File: src/rtl/register_file_16.sv
// Sixteen-entry, 16-bit register file. R0 reads zero, reads are combinational and there is one write port.
// Define REGFILE_BYPASS_EN to forward the write data to a read port during a same-cycle write to the same address.
module register_file_16 #(
  parameter int WIDTH  = 16,
  parameter int ADDR_W = 4
) (
  input  logic              clk,
  input  logic              rst,
  input  logic [ADDR_W-1:0] RA1,
  input  logic [ADDR_W-1:0] RA2,
  input  logic [ADDR_W-1:0] WA,
  input  logic [WIDTH-1:0]  WD,
  input  logic              WE,
  output logic [WIDTH-1:0]  RD1,
  output logic [WIDTH-1:0]  RD2
);

  localparam int NREG = 1 << ADDR_W;

  // R0 has no storage, so the register array only covers indices 1..NREG-1.
  logic [WIDTH-1:0] regs_q [1:NREG-1];
  logic [WIDTH-1:0] regs_d [1:NREG-1];
  logic [WIDTH-1:0] readView [NREG];

  always_comb begin
    for (int i = 1; i < NREG; i++) begin
      regs_d[i] = (WE && (WA == ADDR_W'(i))) ? WD : regs_q[i];
    end
  end

  always_ff @(posedge clk) begin
    if (rst) begin
      for (int i = 1; i < NREG; i++) begin
        regs_q[i] <= '0;
      end
    end else begin
      regs_q <= regs_d;
    end
  end

  always_comb begin
    readView[0] = '0;
    for (int i = 1; i < NREG; i++) begin
      readView[i] = regs_q[i];
    end
  end

`ifdef REGFILE_BYPASS_EN
  // Forwarding is suppressed during reset and for R0, because neither case ever stores the data.
  logic fwdValid;
  assign fwdValid = WE && !rst && (WA != '0);
  assign RD1 = (fwdValid && (WA == RA1)) ? WD : readView[RA1];
  assign RD2 = (fwdValid && (WA == RA2)) ? WD : readView[RA2];
`else
  assign RD1 = readView[RA1];
  assign RD2 = readView[RA2];
`endif

  waUnknownOnWrite: assert property (@(posedge clk) WE |-> !$isunknown(WA))
    else $error("register_file_16: WA is X/Z while WE is asserted");

endmodule

File: config.mk
export PLATFORM = ihp-sg13g2
export DESIGN_NAME = register_file_16
export DESIGN_NICKNAME = d
export VERILOG_FILES = /design/src/rtl/register_file_16.sv
export SDC_FILE = /design/constraint.sdc
export NUM_CORES = 1
export LEC_CHECK = 0
export BUFFER_PORTS_ARGS = -buffer_cell sg13g2_buf_2
export CAP_MARGIN = 20
export CORE_MARGIN = 20
export CORE_UTILIZATION = 53
export CTS_CLUSTER_DIAMETER = 150
export DETAILED_ROUTE_END_ITERATION = 7
export GPL_ROUTABILITY_DRIVEN = 0
export PLACE_DENSITY = 0.76
export SYNTH_ARGS = -nofsm -noshare
export SYNTH_HDL_FRONTEND = slang
export SYNTH_SLANG_ARGS = --single-unit
File: constraint.sdc
create_clock -name clk -period 1.31 [get_ports clk]
set_clock_uncertainty 0.15 [all_clocks]
set_input_delay 0.262 -clock clk [delete_from_list [all_inputs] [get_ports clk]]
set_output_delay 0.262 -clock clk [all_outputs]
set_load 0.1 [all_outputs]
==> flow_summary.json, run 1 <==
{
  "layout_setup_ws_ns": -0.369,
  "slew_headroom_pct": 89.6,
  "antenna_found_initial": 0,
  "tightestPinTransition_ns": 0.260,
  "seq_area_frac_synth_pct": 45.6,
  "io_pins": 63,
  "finalMaxSlewViolations": 0,
  "crit_family": "multiplexers",
  "cts_tree": "done",
  "dp_hpwl_mm": 50.4,
  "reg2reg_from": "readView[220]$_SDFFE_PP0P_",
  "hp-start": "WD[15]",
  "numPortBuffers": 62,
  "syn-instance-count": 1477,
  "fin_nets": 2017,
  "wl_per_cell_um": 34.2,
  "status": "complete, but fails checks",
  "dp_cells": 1914,
  "use_metal3_pct": 19.0,
  "path_class": "reg2out",
  "ir_worst_vdd_v": 0.0116,
  "fin_util_pct": 73.5,
  "numCtsBuffers": 39,
  "cp_slowest_stage_delay_ns": 0.22,
  "grt_busiest_layer": "Metal2",
  "whs_endpoint": "readView[31]$_SDFFE_PP0P_",
  "hp-class": "in2reg",
  "critical_path_arrival_ns": 1.27,
  "fanout_violations": 0,
  "start_util_pct": 54.3,
  "area_growth_pct": 35.4,
  "htree_num_levels": 3,
  "r2r_end": "readView[220]$_SDFFE_PP0P_",
  "synth_area_per_cell_um2": 17.4,
  "diodes": 0,
  "cts-root-buf": "buf_8",
  "synth_area_mm2": 0.0258,
  "ys_seq_elements": 240,
  "crit_slowest_cell": "mux2_2",
  "setup_viol": 32,
  "powerDensity_mw_per_mm2": 530,
  "critPathMaxFanout": 2,
  "clkLatencyLatePin_ns": 0.29,
  "ant_nets": 0,
  "ff2ff_setup_slack_ns": 0.57,
  "num_rows": 57,
  "clk_pin_slew_worst_paths_ns": 0.03,
  "grt_pass1_vias": 12700,
  "fp.dieW_um": 260,
  "drcViolationCount": 0,
  "p_leak_nw": 1120,
  "start_kind": "flip-flop",
  "fin_cells": 1986,
  "vias": 13300,
  "tapcell.inserted": 0,
  "dr.pass1.iters": 5,
  "synth_area_leaders": "dfrbpq_1, mux4_1, nand2_1",
  "coreArea_mm2": 0.0475,
  "drt-initial-drc-count": 1125,
  "violations": "setup timing",
  "gr-usage-metal4_pct": 1.25,
  "grtUsagemetal2_pct": 32.5,
  "synth.distinct_cells": 25,
  "fmax_mhz": 595,
  "period_minus_slack_ns": 1.68,
  "track_usage_pct": 12.8,
  "totalWireLength_mm": 68.0,
  "hold_viol_final": 0,
  "yosys_warnings": 1,
  "rsz0062_at_grt": "true",
  "grt_remaining_overflow": 0,
  "hold_depth": 3,
  "drive_above_1_share_pct": 22.3,
  "drv_cap": 0,
  "cts_buffer_depth": 3,
  "detail_route.vias_per_cell": 6.68,
  "die_area_mm2": 0.0679,
  "yosys.area.top_type_share_pct": 45.6,
  "finalPower_w": 0.0185,
  "grt_max_degree": 9,
  "reg2reg_depth": 3,
  "timing.final.crit_share_pct": 128,
  "grt_pass1_wl_mm": 100,
  "clock_sinks": 240,
  "largest_register_ffs": 240,
  "crit_top_cell": "a221oi_1",
  "crit_chain": "mux2_1 -> a221oi_1 -> a221oi_1 -> mux2_2 -> buf_16",
  "synth_top_area_cell": "dfrbpq_1",
  "cp_data_required_time_ns": 0.90,
  "end_kind": "output port",
  "die_y_um": 260,
  "path_buf_inv": 1,
  "setup-tns-final_ns": -9.20
}
## how the worst max path moves through the flow
stage | startpoint | endpoint | slack, ns | cells after the start
CTS | readView[204]$_SDFFE_PP0P_ | RD2[12] | -0.37 | 5
finish | readView[220]$_SDFFE_PP0P_ | RD2[12] | -0.37 | 5
global placement | RA1[0] | RD1[8] | -0.47 | 8
detailed placement | RA2[0] | RD2[2] | -0.50 | 8
global route | readView[220]$_SDFFE_PP0P_ | RD2[12] | -0.47 | 5
floorplan | RA1[0] | RD1[11] | -0.35 | 7
## kinds of logic (layout without fill, tap and decap cells)
logic type	Yosys count	after routing	share of synthesized area, %
simple gates	612	612	19.1
compound gates	320	320	12.5
flops	240	240	45.6
buf+inv	168	438	6.37
mux	136	136	16.4
other cells	1	240	0.0282
## synthesized netlist by cell type
cell,instances
nand2_1,412
dfrbpq_1,240
a21oi_1,230
nand2b_1,91
mux4_1,88
buf_1,85
buf_2,55
mux2_1,48
a221oi_1,40
nor2b_1,30
a22oi_1,24
nor3_1,24
nand2_2,21
o21ai_1,16
buf_4,15
buf_8,13
a21oi_2,10
nor2_2,9
or2_1,9
nor3_2,6
and2_1,4
or3_1,3
nand3b_1,2
nand3_1,1
tiehi,1
## worst reg2reg max path, stage by stage, from the launching register on
cell	delay [ns]
dfrbpq_1	0.18
buf_1	0.09
nand2_1	0.08
a21oi_1	0.10
## repair_timing
action / in CTS / in global routing
pin swaps: 41 / 38
hold buffers: 1 / 0
hold endpoints to repair: 2 / 0
setup endpoints to repair: 32 / 32
gates cloned: 0 / 0
gates resized for setup: 94 / 72
setup buffers: 16 / 20
## power by group
group	internal (W)	switching, W
clock network	0.00405	0.00224
registers	0.0101	0.0000492
logic	0.00111	0.00101
total	0.0152	0.00330
## per-layer routing
layer	routed length, um	vias to the layer above
Metal1	-	6208
Metal5	210	-
Metal4	6200	14
Metal3	27900	838
Metal2	33700	6213
## stage by stage
stage               cell area, um^2  hold slack (ns)  setup slack (ns)
global placement              31600            0.143            -0.470
global route                  34900           0.0295            -0.475
detailed placement            31600            0.151            -0.500
floorplan                     28000            0.133            -0.354
CTS                           34300           0.0239            -0.366
finish                        34900           0.0495            -0.369
## cell type report
| cell class | count | area (um^2) |
|---|---|---|
| repair buffers | 397 | 7070 |
| fillers | 1854 | 12600 |
| multi-input cells | 1068 | 12600 |
| tie cells | 240 | 1740 |
| clock buffers | 41 | 1660 |
| flip-flops and latches | 240 | 11800 |
## cells in the final DEF, fill, tap and decap left out, drive strengths merged
cell type	n
o21ai	16
mux4	88
tiehi	240
nor2	9
nand3	1
a21oi	240
dlygate4sd3	1
nand2	433
buf	437
nor3	30
and2	4
mux2	48
or3	3
or2	9
a221oi	40
a22oi	24
nand2b	91
nand3b	2
nor2b	30
dfrbpq	240
(Power assumes the default switching activity.)
==> inputs of run 2 (changes only) <==
--- a/config.mk
+++ b/config.mk
@@ -7,6 +7,7 @@
 export LEC_CHECK = 0
 export BUFFER_PORTS_ARGS = -buffer_cell sg13g2_buf_2
 export CAP_MARGIN = 20
+export CORE_ASPECT_RATIO = 1.25
 export CORE_MARGIN = 20
 export CORE_UTILIZATION = 53
 export CTS_CLUSTER_DIAMETER = 150
==> flow_summary.json, run 2 (synthesis gave the netlist of run 1 again) <==
{
  "tapcell.inserted": 0,
  "clkPwrFrac_pct": 34.1,
  "critical_path_arrival_ns": 1.25,
  "drcViolationCount": 0,
  "drv_cap": 0,
  "io_pins": 63,
  "powerDensity_mw_per_mm2": 534,
  "die_y_um": 287,
  "fin_cells": 1981,
  "fin_area_mm2": 0.0345,
  "seqPwrFrac_pct": 54.8,
  "fin_nets": 2012,
  "slew_headroom_pct": 91.0,
  "end_kind": "output port",
  "cp_data_required_time_ns": 0.90,
  "vias": 13400,
  "numCtsBuffers": 39,
  "totalWireLength_mm": 66.5,
  "start_kind": "flip-flop",
  "dr.pass1.iters": 5,
  "dp_hpwl_mm": 49.4,
  "start_util_pct": 54.1,
  "ir_worst_vdd_v": 0.0108,
  "reg2reg_depth": 3,
  "tightestPinTransition_ns": 0.227,
  "path_class": "reg2out",
  "dp_cells": 1917,
  "p_sw_w": 0.00327,
  "grt_pass1_vias": 12600,
  "fin_util_pct": 72.5,
  "drt-initial-drc-count": 1283,
  "detail_route.vias_per_cell": 6.76,
  "clock_sinks": 240,
  "p_leak_nw": 1140,
  "rsz0062_at_grt": "true",
  "pre_cts_ws_ns": -0.494,
  "timing.final.crit_share_pct": 127,
  "coreArea_mm2": 0.0476,
  "hold_viol_final": 0,
  "track_usage_pct": 12.6,
  "grt_remaining_overflow": 0,
  "clk_pin_slew_worst_paths_ns": 0.03,
  "ant_nets": 0,
  "antenna_found_initial": 0,
  "hp-class": "in2reg",
  "setup_viol": 32,
  "layout_setup_ws_ns": -0.350,
  "final_common_cell": "nand2_1",
  "cellInternalPower_w": 0.0152,
  "htree_num_levels": 3,
  "fanout_violations": 0,
  "cts_buffer_depth": 3,
  "hold_depth": 3,
  "cts_tree": "done",
  "finalMaxSlewViolations": 0,
  "fin_hold_ws_ns": 0.0542,
  "grt_max_degree": 9,
  "swShare_pct": 17.8,
  "period_minus_slack_ns": 1.66,
  "grt_pass1_wl_mm": 97.6,
  "num_rows": 64,
  "numPortBuffers": 62,
  "drive_above_1_share_pct": 24.1,
  "status": "complete, but fails checks",
  "clkLatencyLatePin_ns": 0.29,
  "pwr-share-comb_pct": 11.1,
  "final_cell_mix": "nand2_1, tiehi, a21oi_1",
  "largest_register_ffs": 240,
  "fmax_mhz": 603,
  "area_growth_pct": 34.0,
  "die_area_mm2": 0.0680,
  "fp.dieW_um": 237,
  "placed_area_mm2": 0.0316,
  "violations": "setup timing",
  "critPathMaxFanout": 2,
  "cts-root-buf": "buf_8",
  "wl_per_cell_um": 33.6,
  "diodes": 0
}
run 2: cell types whose count changed in the layout (fill, tap and decap cells not counted), moves of 4 or more:
cell and change:
dfrbpq_1 -43, nand2b_1 +8, buf_4 +12, nand2b_2 -8, nor2b_1 -4, dfrbpq_2 +43, nor2b_2 +4, buf_2 -4
buf_16 -12
run 2: path summary, 6_finish.rpt:
| check | startpoint | endpoint | slack [ns] |
|---|---|---|---|
| max | readView[162]$_SDFFE_PP0P_ | RD2[2] | -0.35 |
| min | WD[10] | readView[234]$_SDFFE_PP0P_ | 0.05 |
| max reg2reg | readView[62]$_SDFFE_PP0P_ | readView[62]$_SDFFE_PP0P_ | 0.60 |
| min reg2reg | readView[210]$_SDFFE_PP0P_ | readView[210]$_SDFFE_PP0P_ | 0.16 |
run 2: final cells by class:
| cell class | count | area (um^2) |
|---|---|---|
| fillers | 1902 | 13100 |
| multi-input cells | 1068 | 12600 |
| flip-flops and latches | 240 | 11900 |
| repair buffers | 392 | 6640 |
| tie cells | 240 | 1740 |
| clock buffers | 41 | 1660 |
run 2: per-layer routing:
| layer | vias up | track usage, % | routed length (um) |
|---|---|---|---|
| Metal1 | 6190 | - | - |
| Metal2 | 6307 | 33.7 | 34500 |
| Metal3 | 877 | 17.3 | 25600 |
| Metal4 | 16 | 1.05 | 6310 |
| Metal5 | - | 0 | 184 |
run 2: what timing repair did:
item,4_1_cts,5_1_grt
endpoints found under the hold margin,1,0
hold buffers,1,0
pin swaps,27,25
gates resized for setup,80,104
endpoints found under the setup margin,32,32
setup buffers,13,12
run 2: power by group through the flow:
stage          Clock (W)  Combinational [W]  Sequential (W)
2_1_floorplan          0            0.00117          0.0102
3_3_place_gp           0            0.00182          0.0102
3_5_place_dp           0            0.00184          0.0102
4_1_cts          0.00623            0.00195          0.0101
5_1_grt          0.00653            0.00213          0.0101
6_report         0.00628            0.00205          0.0101
run 2: critical path, cell delays in order (launching register included):
cell	delay (ns)
dfrbpq_1	0.19
buf_1	0.10
nand2b_1	0.09
o21ai_1	0.08
a221oi_1	0.20
mux2_2	0.19
buf_16	0.10
run 2: through the flow:
step	power [W]	setup TNS, ns
final	0.0184	-8.72
after floorplan	0.0113	-9.43
after global routing	0.0188	-10.53
after global placement	0.0120	-16.36
after CTS	0.0183	-9.22
after detailed placement	0.0120	-18.87
==> inputs of run 3 (changes only) <==
--- a/config.mk
+++ b/config.mk
@@ -6,7 +6,6 @@
 export NUM_CORES = 1
 export LEC_CHECK = 0
 export BUFFER_PORTS_ARGS = -buffer_cell sg13g2_buf_2
-export CAP_MARGIN = 20
 export CORE_ASPECT_RATIO = 1.25
 export CORE_MARGIN = 20
 export CORE_UTILIZATION = 53
@@ -14,6 +13,7 @@
 export DETAILED_ROUTE_END_ITERATION = 7
 export GPL_ROUTABILITY_DRIVEN = 0
 export PLACE_DENSITY = 0.76
+export RECOVER_POWER = 50
 export SYNTH_ARGS = -nofsm -noshare
 export SYNTH_HDL_FRONTEND = slang
 export SYNTH_SLANG_ARGS = --single-unit
==> flow_summary.json, run 3 (synthesis gave the netlist of run 1 again) <==
{
  "cts-root-buf": "buf_8",
  "layout_setup_ws_ns": -0.340,
  "crit_family": "multiplexers",
  "dr.pass1.iters": 5,
  "ff2ff_setup_slack_ns": 0.60,
  "rsz0062_at_grt": "true",
  "die_y_um": 287,
  "slew_headroom_pct": 86.6,
  "hp-class": "in2reg",
  "largest_register_ffs": 240,
  "grt_max_degree": 9,
  "start_util_pct": 54.1,
  "ant_nets": 0,
  "cp_data_required_time_ns": 0.90,
  "clk_pin_slew_worst_paths_ns": 0.03,
  "nFillCells": 1916,
  "coreArea_mm2": 0.0476,
  "drt-initial-drc-count": 1264,
  "reg2reg_depth": 3,
  "reg2reg_from": "readView[162]$_SDFFE_PP0P_",
  "drv_cap": 0,
  "num_rows": 64,
  "die_area_mm2": 0.0680,
  "fanout_violations": 0,
  "final-seq-area_mm2": 0.0119,
  "critical_path_arrival_ns": 1.24,
  "multi_input_area_mm2": 0.0126,
  "cp_slowest_stage_delay_ns": 0.21,
  "diodes": 0,
  "tapcell.inserted": 0,
  "fin_nets": 2012,
  "clkLatencyLatePin_ns": 0.29,
  "hold_depth": 3,
  "period_minus_slack_ns": 1.65,
  "grt_remaining_overflow": 0,
  "finalMaxSlewViolations": 0,
  "hold_viol_final": 0,
  "cts_tree": "done",
  "numCtsBuffers": 39,
  "totalWireLength_mm": 66.7,
  "fp.dieW_um": 237,
  "powerDensity_mw_per_mm2": 535,
  "crit_slowest_cell": "a221oi_1",
  "start_kind": "flip-flop",
  "timing.final.crit_share_pct": 126,
  "hp-start": "WD[10]",
  "wl_per_cell_um": 33.7,
  "critPathMaxFanout": 3,
  "track_usage_pct": 12.6,
  "placed_area_mm2": 0.0316,
  "finalPower_w": 0.0184,
  "cts_buffer_depth": 3,
  "grt_pass1_wl_mm": 97.6,
  "crit_start": "readView[194]$_SDFFE_PP0P_",
  "path_buf_inv": 1,
  "htree_num_levels": 3,
  "io_pins": 63,
  "grt_pass1_vias": 12600,
  "detail_route.vias_per_cell": 6.77,
  "vias": 13400,
  "r2r_end": "readView[162]$_SDFFE_PP0P_",
  "crit_top_cell": "a221oi_1",
  "final_common_cell": "nand2_1",
  "path_class": "reg2out",
  "final_cell_mix": "nand2_1, tiehi, a21oi_1",
  "dp_hpwl_mm": 49.4,
  "ir_worst_vdd_v": 0.0110,
  "drcViolationCount": 0,
  "area_growth_pct": 33.6,
  "antenna_found_initial": 0,
  "fmax_mhz": 606,
  "end_kind": "output port",
  "fin_area_mm2": 0.0344,
  "setup_viol": 231,
  "p_leak_nw": 1140,
  "crit_chain": "mux2_1 -> a221oi_1 -> a221oi_1 -> mux2_2 -> buf_16",
  "tightestPinTransition_ns": 0.336,
  "status": "complete, but fails checks",
  "drive_above_1_share_pct": 23.4,
  "numPortBuffers": 62,
  "clock_sinks": 240,
  "whs_endpoint": "readView[234]$_SDFFE_PP0P_",
  "violations": "setup timing"
}
run 3: cell types whose count changed in the layout (fill, tap and decap cells not counted), moves of 3 or more:
cell	previous run	this run
nor2_2	9	6
buf_1	122	131
buf_2	105	100
nor2_1	0	3
buf_8	84	79
run 3: layer usage:
metal / global-route usage (%) / wire length [um]
Metal2: 33.7 / 34600
Metal5: 0 / 130
Metal4: 1.05 / 6350
Metal3: 17.3 / 25700
run 3: how the worst max path moves through the flow:
stage                     endpoint  slack, ns  cells past startpoint
after floorplan            RD1[11]      -0.35                      7
after global placement     RD1[10]      -0.48                      7
after detailed placement    RD1[6]      -0.49                      8
after CTS                   RD1[9]      -0.32                      5
final                       RD2[2]      -0.34                      5
after global routing        RD2[2]      -0.45                      5
run 3: power by group:
group          switching [W]  internal [W]
registers          0.0000497        0.0101
clock network        0.00223       0.00405
logic               0.000988       0.00104
total                0.00327        0.0152
run 3: worst min-delay path, cell delays in order:
cell and delay [ns]:
buf_2 0.11, nand2_2 0.05, a21oi_2 0.04
run 3: what timing repair did:
| action | 4_1_cts | 5_1_grt |
|---|---|---|
| setup buffers | 13 | 12 |
| endpoints found under the hold margin | 1 | 0 |
| gates resized for setup | 80 | 104 |
| setup endpoints to repair | 32 | 32 |
| hold buffers | 1 | 0 |
| pin swaps | 27 | 25 |
run 3: cell type report:
| class | instances | area share (%) |
|---|---|---|
| multi-input combinational | 1068 | 36.5 |
| tie | 240 | 5.06 |
| sequential | 240 | 34.6 |
| timing repair buffer | 392 | 19.1 |
| clock buffer | 41 | 4.83 |
run 3: through the flow:
| stage | util [%] | TNS, ns | std cells | setup WS, ns | hold WS, ns |
|---|---|---|---|---|---|
| final | 72.3 | -31.73 | 1981 | -0.340 | 0.0542 |
| after CTS | 71.5 | -9.22 | 1971 | -0.321 | 0.0330 |
| after global placement | 66.4 | -16.36 | 1917 | -0.481 | 0.141 |
| after detailed placement | 66.4 | -18.87 | 1917 | -0.494 | 0.150 |
| after floorplan | - | -9.43 | 1716 | -0.354 | 0.133 |
| after global routing | 72.3 | -35.45 | 1981 | -0.451 | 0.0272 |
